### config.mk
export PLATFORM = asap7
export DESIGN_NAME = ps2_frame_receiver
export DESIGN_NICKNAME = d
export VERILOG_FILES = /design/src/rtl/ps2_pkg.sv /design/src/rtl/ps2_input_filter.sv /design/src/rtl/ps2_frame_receiver.sv
export SDC_FILE = /design/constraint.sdc
export NUM_CORES = 1
export LEC_CHECK = 0
export ABC_AREA = 0
export BUFFER_PORTS_ARGS = -buffer_cell BUFx2_ASAP7_75t_R
export CAP_MARGIN = 10
export CORE_MARGIN = 0.75
export CORE_UTILIZATION = 44
export CORNER = BC
export DETAILED_ROUTE_END_ITERATION = 10
export GPL_ROUTABILITY_DRIVEN = 0
export PLACE_DENSITY = 0.6
export REMOVE_ABC_BUFFERS = 1
export SYNTH_ARGS = -nofsm -noshare
export SYNTH_HDL_FRONTEND = slang
export SYNTH_SLANG_ARGS = --single-unit
### constraint.sdc
# times in ps, capacitances in fF
create_clock -name clk -period 600 [get_ports clk]
set_clock_uncertainty 20 [all_clocks]
set_input_delay 30 -clock clk [delete_from_list [all_inputs] [get_ports clk]]
set_output_delay 30 -clock clk [all_outputs]
set_load 1 [all_outputs]
### src/rtl/ps2_pkg.sv
// Shared encodings for the PS/2 frame receiver: FSM states, error causes
// and frame geometry.
package ps2_pkg;

   typedef enum logic [1:0] {
      ST_IDLE   = 2'b00,
      ST_DATA   = 2'b01,
      ST_PARITY = 2'b10,
      ST_STOP   = 2'b11
   } ps2_state_e;

   localparam logic [1:0] ERR_NONE    = 2'b00;
   localparam logic [1:0] ERR_PARITY  = 2'b01;
   localparam logic [1:0] ERR_FRAME   = 2'b10;
   localparam logic [1:0] ERR_TIMEOUT = 2'b11;

   // start + 8 data + parity + stop
   localparam int FRAME_BITS = 11;
   localparam int DATA_BITS  = FRAME_BITS - 3;

endpackage

### src/rtl/ps2_input_filter.sv
// Brings raw ps2Clk/ps2Data into the clk domain. ps2Clk is deglitched: the
// filtered level only follows the synchronised input after it has disagreed
// for FILTER_LEN consecutive cycles. A registered one-cycle strobe marks each
// filtered falling edge; ps2Data only gets a plain 2-FF synchroniser.
module ps2_input_filter #(
   parameter int FILTER_LEN = 4
) (
   input  logic clk,
   input  logic rst,
   input  logic i_ps2_clk,
   input  logic i_ps2_data,
   output logic o_sync_data,
   output logic o_fall_stb
);

   localparam int CNT_W = (FILTER_LEN < 2) ? 1 : $clog2(FILTER_LEN + 1);
   localparam logic [CNT_W-1:0] CNT_LAST = CNT_W'(FILTER_LEN - 1);

   logic             r_clk_s1;
   logic             r_clk_s2;
   logic             r_dat_s1;
   logic             r_dat_s2;
   logic             r_filt;
   logic             r_filt_q;
   logic [CNT_W-1:0] r_cnt;
   logic             r_fall;

   // Two-stage synchronisers; idle-high bus, so reset to 1.
   always_ff @(posedge clk or posedge rst) begin
      if (rst) begin
         r_clk_s1 <= 1'b1;
         r_clk_s2 <= 1'b1;
         r_dat_s1 <= 1'b1;
         r_dat_s2 <= 1'b1;
      end else begin
         r_clk_s1 <= i_ps2_clk;
         r_clk_s2 <= r_clk_s1;
         r_dat_s1 <= i_ps2_data;
         r_dat_s2 <= r_dat_s1;
      end
   end

   // Deglitch: count consecutive disagreeing samples, any agreement restarts the count.
   always_ff @(posedge clk or posedge rst) begin
      if (rst) begin
         r_filt <= 1'b1;
         r_cnt  <= '0;
      end else if (r_clk_s2 != r_filt) begin
         if (r_cnt == CNT_LAST) begin
            r_filt <= r_clk_s2;
            r_cnt  <= '0;
         end else begin
            r_cnt <= r_cnt + CNT_W'(1);
         end
      end else begin
         r_cnt <= '0;
      end
   end

   // Registered edge detect on the filtered clock; adds one fixed cycle of latency.
   always_ff @(posedge clk or posedge rst) begin
      if (rst) begin
         r_filt_q <= 1'b1;
         r_fall   <= 1'b0;
      end else begin
         r_filt_q <= r_filt;
         r_fall   <= r_filt_q & ~r_filt;
      end
   end

   assign o_sync_data = r_dat_s2;
   assign o_fall_stb  = r_fall;

endmodule

### src/rtl/ps2_frame_receiver.sv
// PS/2 keyboard byte receiver running entirely on clk. Deframes one 11-bit
// frame per keystroke byte and reports either a good byte (rxValid) or a
// discarded frame with its cause (rxErr/errCode).
//
// state     | meaning
// ----------+-------------------------------------------------------------
// ST_IDLE   | waiting for a start bit (data=0 on a filtered falling edge)
// ST_DATA   | shifting in 8 data bits, LSB first, accumulating parity
// ST_PARITY | folding the parity bit into the accumulator
// ST_STOP   | checking stop bit and odd parity, emitting byte or error
module ps2_frame_receiver
   import ps2_pkg::*;
#(
   parameter int FILTER_LEN     = 4,
   parameter int TIMEOUT_CYCLES = 200000
) (
   input  logic       clk,
   input  logic       rst,
   input  logic       ps2Clk,
   input  logic       ps2Data,
   output logic [7:0] rxByte,
   output logic       rxValid,
   output logic       rxErr,
   output logic [1:0] errCode,
   output logic       busy
);

   localparam int TMO_W = $clog2(TIMEOUT_CYCLES + 1);
   localparam logic [TMO_W-1:0] TMO_LIMIT = TMO_W'(TIMEOUT_CYCLES);
   localparam logic [2:0]       LAST_BIT  = 3'(DATA_BITS - 1);

   logic             w_data;
   logic             w_fall;

   ps2_state_e       r_state;
   logic [2:0]       r_bit_cnt;
   logic [7:0]       r_shreg;
   logic             r_par;
   logic [TMO_W-1:0] r_tmo;
   logic [7:0]       r_byte;
   logic             r_valid;
   logic             r_err;
   logic [1:0]       r_err_code;

   ps2_input_filter #(
      .FILTER_LEN (FILTER_LEN)
   ) u_filter (
      .clk         (clk),
      .rst         (rst),
      .i_ps2_clk   (ps2Clk),
      .i_ps2_data  (ps2Data),
      .o_sync_data (w_data),
      .o_fall_stb  (w_fall)
   );

   // Frame FSM with registered strobes; a falling edge always beats timeout expiry.
   always_ff @(posedge clk or posedge rst) begin
      if (rst) begin
         r_state    <= ST_IDLE;
         r_bit_cnt  <= '0;
         r_shreg    <= '0;
         r_par      <= 1'b0;
         r_tmo      <= '0;
         r_byte     <= '0;
         r_valid    <= 1'b0;
         r_err      <= 1'b0;
         r_err_code <= ERR_NONE;
      end else begin
         r_valid <= 1'b0;
         r_err   <= 1'b0;
         if (w_fall) begin
            r_tmo <= '0;
            case (r_state)
               ST_IDLE: begin
                  // data=1 here is a spurious edge and is silently ignored
                  if (!w_data) begin
                     r_state   <= ST_DATA;
                     r_bit_cnt <= '0;
                     r_par     <= 1'b0;
                  end
               end
               ST_DATA: begin
                  r_shreg <= {w_data, r_shreg[7:1]};
                  r_par   <= r_par ^ w_data;
                  if (r_bit_cnt == LAST_BIT) begin
                     r_state <= ST_PARITY;
                  end else begin
                     r_bit_cnt <= r_bit_cnt + 3'd1;
                  end
               end
               ST_PARITY: begin
                  r_par   <= r_par ^ w_data;
                  r_state <= ST_STOP;
               end
               ST_STOP: begin
                  // a missing stop bit is reported even when parity is also wrong
                  if (!w_data) begin
                     r_err      <= 1'b1;
                     r_err_code <= ERR_FRAME;
                  end else if (r_par) begin
                     r_byte  <= r_shreg;
                     r_valid <= 1'b1;
                  end else begin
                     r_err      <= 1'b1;
                     r_err_code <= ERR_PARITY;
                  end
                  r_state <= ST_IDLE;
               end
               default: r_state <= ST_IDLE;
            endcase
         end else if (r_state == ST_IDLE) begin
            r_tmo <= '0;
         end else if (r_tmo == TMO_LIMIT) begin
            r_tmo      <= '0;
            r_state    <= ST_IDLE;
            r_err      <= 1'b1;
            r_err_code <= ERR_TIMEOUT;
         end else begin
            r_tmo <= r_tmo + TMO_W'(1);
         end
      end
   end

   assign rxByte  = r_byte;
   assign rxValid = r_valid;
   assign rxErr   = r_err;
   assign errCode = r_err_code;
   assign busy    = (r_state != ST_IDLE);

endmodule
Yosys cells after proc, flatten, opt, wreduce, memory -nomap -nowiden. Cells that the tools add are included. Widths: inputs -> output; s select.

ROM bits: 0. Register bits: 54. RAM bits: 0. Memories kept: 0. Bits in latches: 0. Output and inout port bits: 13.

Order comparisons: 0. Add/sub/neg operators: 3. Reductions and logical operators: 13. Divide/modulo/power cells: 0. Multipliers: 0. Eq/ne operators: 13. Muxes and demuxes: 32. Shift-type cells: 0. Bitwise operators: 3.

Operators by type and width (number): $mux 18 (3); $mux 2 (11); $add 18x1->18 const B (1); $eq 18x18->1 const B (1); $reduce_and 4->1 (4); $mux 3 (4); $mux 1 (11); $pmux 2 s4 (1); $reduce_bool 2->1 (4); $add 3x1->3 const B (2); $ne 2x2->1 const B (3); $ne 3x3->1 const B (2); $pmux 3 s2 (1); $eq 2x2->1 const B (2); $reduce_and 2->1 (2); $eq 3x2->1 const B (1); $eq 3x3->1 const B (1); $reduce_and 3->1 (1); $eq 2x1->1 const B (1); $logic_not 2->1 (1); $ne 2x1->1 const B (1); $pmux 1 s2 (1); $reduce_or 2->1 (1); $and 1x1->1 (1); other kinds (3) (3).

Depth between registers and ports, before layout. Gate-level depths: netlist of run 1.

Word-level depth: 4. Mapped depth: 7. Depth with buffers taken out: 4.

Cells and area by module. Synthesis of run 1 repeated with hierarchy kept, for this count alone.

Cells, all modules: 253. Area, all modules: 38.360 um^2.

Modules (own cells, without submodules): ps2_frame_receiver (area an instance 33.140 um^2, cells each 225, times used 1, seq. area each 16.680 um^2); ps2_input_filter (area an instance 5.220 um^2, cells each 28, times used 1, seq. area each 3.791 um^2).

Worst setup path after synthesis of run 1. Ideal clock, no wire load.

Path kind: reg2reg. Start point: register r_tmo[0]. End point: register r_tmo[9]. Period minus slack after synthesis: 212.5 ps. Path buffers: 2. Library setup time: 14.5 ps. Cell stages (with the launch flop): 7. Arrival time: 178.0 ps. Data required time: 565.5 ps. Setup slack: 387.5 ps. Cells stage by stage: DFFASRHQNx1 -> OR5x1 -> BUFx6f -> OR2x2 -> BUFx6f -> XOR2x2 -> AND2x4.

Word-level cells in the longest chain between the ends: 4. Elaborated cells between the ends (all ways): 5. Classes of those cells: 1 x add/sub; 1 x eq/ne; 3 x mux.

RTL lines: from (decl) (RTL line ps2_frame_receiver.sv:39) `logic [TMO_W-1:0] r_tmo;`; from (signal assigned) (RTL line ps2_frame_receiver.sv:119) `r_tmo <= r_tmo + TMO_W'(1);`; $add 18x1->18 / $eq 18x18->1 (equally long branches) (RTL line ps2_frame_receiver.sv:119, ps2_frame_receiver.sv:113); $mux 18 * (RTL line ps2_frame_receiver.sv:113) `end else if (r_tmo == TMO_LIMIT) begin`; $mux 18 * (RTL line ps2_frame_receiver.sv:111) `end else if (r_state == ST_IDLE) begin`; $mux 18 * (RTL line ps2_frame_receiver.sv:71) `if (w_fall) begin`.

Mark *: on every way between the ends. The rest lies on a longest branch, timed or not. A chain may end at the register's enable or synchronous reset.

Worst setup path after layout of run 1.
Start point: register r_state[1]. End point: register r_byte[4] (netlist: rxByte[4]).

Word-level cells in the longest chain between the ends: 2.

RTL lines: from (decl) (RTL line ps2_frame_receiver.sv:35) `ps2_state_e r_state;`; from (signal assigned) (RTL line ps2_frame_receiver.sv:59) `r_state <= ST_IDLE;`; from (signal assigned) (RTL line ps2_frame_receiver.sv:77) `r_state <= ST_DATA;`; from (signal assigned) (RTL line ps2_frame_receiver.sv:86) `r_state <= ST_PARITY;`; $eq 2x2->1 (RTL line ps2_frame_receiver.sv:73) `case (r_state)`; $reduce_and 4->1 (no source line); to (signal assigned) (RTL line ps2_frame_receiver.sv:101) `r_byte <= r_shreg;`; to (decl) (RTL line ps2_frame_receiver.sv:40) `logic [7:0] r_byte;`.

Every way passes these cells.

==> results of run 1 <==
[flip-flops by register name (all words and copies together) (netlist names), 2 cells and up]
register,cells
errCode,2
rxByte,8
r_shreg,8
r_tmo,18
u_filter.r_cnt,3
r_state,2
r_bit_cnt,3
[per-layer routing]
metal / routed length [µm] / track usage [%]
M2: 232 / 13.94
M5: 13 / 1.671
M4: 27 / 1.606
M7: 0 / 0
M6: 0 / 0
M3: 287 / 12.78
[kinds of logic (layout without fill, tap and decap cells)]
group,Yosys count,in the layout,synth area share [%]
AO/OA/AOI/OAI,46,46,13.31
XOR/XNOR,8,8,3.308
buffers and inverters,40,63,6.391
flip-flops,54,54,52.78
other,1,54,0.1128
AND/OR/NAND/NOR,95,95,24.10
[per-stage QoR]
stage                     instances  hold slack, ps
after floorplan                 286         0.02820
after global placement          371           11.04
after detailed placement        371           11.19
after CTS                       388           2.262
after global routing            388           2.563
final                           388           1.433
[layout make-up]
class / instances / area [µm²]
Fill cell: 438 / 41.04
Sequential cell: 54 / 20.47
Multi-Input combinational cell: 149 / 15.79
Tie cell: 54 / 2.362
Tap cell: 68 / 1.983
Timing Repair Buffer: 26 / 1.910
Inverter: 29 / 1.268
Clock buffer: 6 / 0.5395
Clock inverter: 2 / 0.3937
[cells in the final DEF (no fill, tap or decap)]
cell type     instances
OR4x1                 5
NAND2x1              20
OR3x1                14
BUFx2                30
OR2x2                 2
AO21x1                6
DFFASRHQNx1          54
CKINVDCx5p33          1
OA21x2               15
NOR2x1                7
AND4x1                5
INVx1                29
NOR3x1                1
XNOR2x2               1
AOI22x1               1
BUFx3                 1
TIEHIx1              54
INVx3                 1
XOR2x2                7
AND2x2               15
OR5x1                 2
AND5x2                1
AND3x2                4
AO211x2               1
OAI21x1               8
NAND2x2               1
AND3x1                9
OAI22x1               1
BUFx8                 1
AND5x1                3
OA211x2               3
AO22x1                1
AOI21x1              10
AND2x4                6
[path summary, 6_finish.rpt]
path | startpoint | end | slack [ps] | depth (start not counted)
max | r_state[1]$_DFFE_PP0P_ | rxByte[4]$_DFFE_PP0P_ | 358 | 3
min | rst | u_filter.r_cnt[1]$_DFF_PP0_ | 1 | 3
max reg2reg | r_state[1]$_DFFE_PP0P_ | rxByte[4]$_DFFE_PP0P_ | 358 | 3
min reg2reg | u_filter.r_dat_s1$_DFF_PP1_ | u_filter.o_sync_data$_DFF_PP1_ | 9 | 1
max in group asynchronous | rst | u_filter.o_sync_data$_DFF_PP1_ | 452 | 4
min in group clk | ps2Clk | u_filter.r_clk_s1$_DFF_PP1_ | 9 | 5
[worst register-to-register path, stage by stage (launching register included)]
cell         delay, ps
DFFASRHQNx1         74
INVx1               30
AND4x1              68
OA21x2              35
[power by group through the flow]
stage	registers [µW]	logic, µW	clock network, µW
floorplan	167	95.4	0
global placement	171	106	0
detailed placement	171	106	0
CTS	168	108	69.9
global route	170	113	73.1
finish	167	107	67.8
==> results.toml, run 1 <==
[pwr]
intPower_uw = 207.2
combPwrFrac_pct = 31.3
p_sw_share_pct = 39.35
pwr-share-seq_pct = 48.9
powerDensity_nw_per_um2 = 7642
total_power_uw = 341.7
irDropWorstVdd_mv = 1.764
power_leakage_uw = 0.02020
p_clk_share_pct = 19.8
p_switching_uw = 134.5

[worst_setup_path]
critPathTopFamily = "flip-flops"
cp_max_fo = 17
cp.required_ps = 610
arrival_ps = 251
cp-start-kind = "register"
crit_path_end_kind = "register"
path_class = "register to register"
crit_slowest_cell = "DFFASRHQNx1"
cp_num_buf_inv = 1
cp_cell_sequence = "INVx1, AND4x1, OA21x2"
slowest_delay_ps = 74

[synth]
yosysTopAreaCell = "DFFASRHQNx1"
synth.most_common_cell = "DFFASRHQNx1"
synth_top_area_share_pct = 52.78
yosys_warnings = 1
synth_area_um2 = 38.78
ys_types = 33
avgSynthCellArea_um2 = 0.1589
yosysSeqAreaShare_pct = 52.78
synthTopCellsByArea = "DFFASRHQNx1 (53%), NAND2x1 (4.5%), OA21x2 (3.9%)"
synth_common_cells = "DFFASRHQNx1 (54), INVx1 (29), NAND2x1 (20), AND2x2 (15), OA21x2 (15)"
ys.flop_type = "DFFASRHQNx1"
syn_inst = 244
async_flop_share_pct = 100.0
synth-seq-cells = 54

[timing]
finalSetupViolations = 0
period_share_pct = 40.27
max_freq_mhz = 4139
setup_ws_ps = 358.4
fin_tns_setup_ps = 0
grt_setup_unrepaired = "no"
layout_min_cycle_time_ps = 241.6
worst_pin_slew_ps = 130.2
hold_viol = 0
slew_viol_final = 0
maxSlewHeadroom_pct = 59.33

[cells_and_area]
final_util_pct = 52.14
antenna_cells = 0
nets = 323
syn_to_final_growth_pct = 15.30
design_area_um2 = 44.72
layout-drive-gt1-share_pct = 28.13

[route]
via_per_inst = 6.095
drtAntennaViolNets = 0
drcViolationCount = 0
drtIter0Drc = 52
drtPass1Iterations = 2
vias = 2365
wl_um = 560
wl_per_cell_um = 1.443

[floorplan]
die_area_um2 = 118.5
initial_core_util_pct = 45.22
die_h_um = 10.89
core.rowCount = 34
core_um2 = 85.76
io_pins = 17
die_w_um = 10.89

[global_route]
grt_max_degree = 36
grt_usage_pct = 6.156
grt-ovfl-total = 0
grt_pass1_wl_um = 981
grt_pass1_vias = 2168

[cts]
cts_setup_buffers = 0
numCtsBuffers = 5
clk_latency_ps = 44
postCtsResizedCells = 0
hold_buffers = 9
cts_tree = "built"
cts-root-buf = "BUFx2"
clkTransAtPathRegs_ps = 38
h-tree-depth = 2
clock_path_buffers = 2
numClockSinks = 54

[min_path]
hp-class = "primary input to asynchronous set/reset pin"

[run]
drv_cap = 0

[place]
dp_hpwl_um = 394.9
portBuffers = 16
dp_slack_ps = 367.0
placed_cell_area_um2 = 43.13

[outcome]
status = "completed"
(Power assumes the default switching activity.)
==> run 2, diff against run 1 <==
Clock period 600 ps to 240 ps, I/O delays scaled along.
==> run 2 against run 1 <==
Total power rose to 2.5 times the previous value. Sequential cell count unchanged. Critical path depth grew 1. Count of clock-buffer cells in the layout down 1. Cell area increased by 2.7%. Sequential share of layout area decreased by 1.2 points. Worst setup slack got worse by 350 ps. Via count up 1.9%. First-iteration DRC count up 35%. Highest routed layer unchanged.
==> results.toml, run 2 (synthesis gave the netlist of run 1 again) <==
[outcome]
status = "completed"

[worst_setup_path]
regToRegStartpoint = "r_tmo[4]$_DFF_PP0_"
crit_path_end_kind = "register"
cp_cell_sequence = "OR5x1, OR3x1, XOR2x2, AND2x4"
cp-start-kind = "register"
r2r-end = "r_tmo[12]$_DFF_PP0_"
rr_worst_depth = 4
cp_max_fo = 10
arrival_ps = 241
cp.required_ps = 253
path_class = "register to register"
ff2ff_setup_slack_ps = 13
crit_slowest_cell = "OR5x1"
slowest_delay_ps = 60

[place]
dp_cells = 380
portBuffers = 16
dp_hpwl_um = 412.1

[timing]
fin_tns_setup_ps = 0
hold_viol = 0
layout_min_cycle_time_ps = 227.1
period_share_pct = 94.62
maxSlewHeadroom_pct = 76.77
finalSetupViolations = 0
worst_pin_slew_ps = 74.35
grt_setup_unrepaired = "no"
max_freq_mhz = 4404
slew_viol_final = 0

[cells_and_area]
multi_input_area_um2 = 15.79
layout-drive-gt1-share_pct = 31.55
register_area_um2 = 20.47
fillers = 469
top_register = "r_tmo"
syn_to_final_growth_pct = 18.46
nets = 339
layout_common_cells = "DFFASRHQNx1 (54), TIEHIx1 (54), BUFx2 (37)"
fin_cells = 404
final_util_pct = 53.57
largest_reg_flops = 18
antenna_cells = 0

[cts]
clk_latency_ps = 45
cts_tree = "built"
numCtsBuffers = 5
clkTransAtPathRegs_ps = 40
cts-root-buf = "BUFx2"
clock_path_buffers = 2
h-tree-depth = 2
numClockSinks = 54

[floorplan]
die_w_um = 10.89
core.rowCount = 34
io_pins = 17
die_area_um2 = 118.5
initial_core_util_pct = 45.22
core_um2 = 85.76
die_h_um = 10.89

[pwr]
p_sw_share_pct = 40.07
p_switching_uw = 349.0
power_leakage_uw = 0.02141
combPwrFrac_pct = 34.0
p_clk_share_pct = 18.6
intPower_uw = 522.0
powerDensity_nw_per_um2 = 18960
pwr-share-seq_pct = 47.4
irDropWorstVdd_mv = 5.506

[route]
wl_per_cell_um = 1.423
via_per_inst = 5.963
vias = 2409
drtAntennaViolNets = 0
drcViolationCount = 0
wl_um = 575
drtPass1Iterations = 2
drtIter0Drc = 70

[min_path]
hold_start = "ps2Data"
hp-class = "primary input to register"
hold_end = "u_filter.r_dat_s1$_DFF_PP1_"
hold_depth = 6

[run]
drv_cap = 0

[global_route]
grt_pass1_vias = 2271
grt_pass1_wl_um = 999
grt_max_degree = 24
grt_usage_pct = 6.365
grt-ovfl-total = 0
run 2: worst max path at each step:
| stage | start | endpoint | slack, ps | cells past startpoint |
|---|---|---|---|---|
| 2_1_floorplan | r_tmo[0]$_DFF_PP0_ | r_tmo[12]$_DFF_PP0_ | 20 | 4 |
| 3_3_place_gp | r_tmo[4]$_DFF_PP0_ | r_tmo[12]$_DFF_PP0_ | 23 | 4 |
| 3_5_place_dp | r_tmo[4]$_DFF_PP0_ | r_tmo[12]$_DFF_PP0_ | 21 | 4 |
| 4_1_cts | r_tmo[4]$_DFF_PP0_ | r_tmo[12]$_DFF_PP0_ | 15 | 4 |
| 5_1_grt | r_tmo[4]$_DFF_PP0_ | r_tmo[12]$_DFF_PP0_ | 8 | 4 |
| 6_report | r_tmo[4]$_DFF_PP0_ | r_tmo[12]$_DFF_PP0_ | 13 | 4 |
run 2: what timing repair did:
item                      in CTS  in global routing
hold buffers                  16                  0
setup buffers                  0                  0
gates resized for setup        0                  0
hold endpoints to repair      17                  0
run 2: final cells by class:
class	instances	share of cell area, %
clock buffer	5	0.7934
clock inverter	3	1.079
inverter	29	2.761
multi-input combinational	149	34.37
sequential	54	44.56
tap	68	4.316
tie	54	5.141
timing repair buffer	42	6.982
run 2: stage by stage:
step,hold slack (ps),setup slack (ps),cell area (µm²),total power [µW]
6_report,2.392,12.92,45.94,871.0
5_1_grt,0.05881,8.351,45.94,906.5
4_1_cts,1.229,15.23,45.94,876.7
3_5_place_dp,-6.864,21.29,43.92,713.2
3_3_place_gp,-6.957,23.33,43.92,710.2
2_1_floorplan,-17.97,20.12,39.89,655.5
run 2: power by group through the flow:
| stage | Clock, µW | Sequential [µW] | Combinational, µW |
|---|---|---|---|
| global placement | 0 | 420 | 290 |
| CTS | 165 | 413 | 298 |
| global route | 175 | 420 | 312 |
| detailed placement | 0 | 422 | 292 |
| floorplan | 0 | 417 | 238 |
| finish | 162 | 412 | 296 |
run 2: worst max-delay path, delay by kind of cell (launching register included):
family | cells | cell delay, ps
XOR/XNOR | 1 | 28
flip-flops | 1 | 56
AND/OR/NAND/NOR | 3 | 109
run 2: per-layer routing:
metal	wire [µm]	up-vias	global-route usage (%)
M1	-	937	-
M2	224	1376	13.61
M3	306	79	13.84
M4	31	17	1.673
M5	14	0	1.776
M6	0	0	0
M7	0	-	0
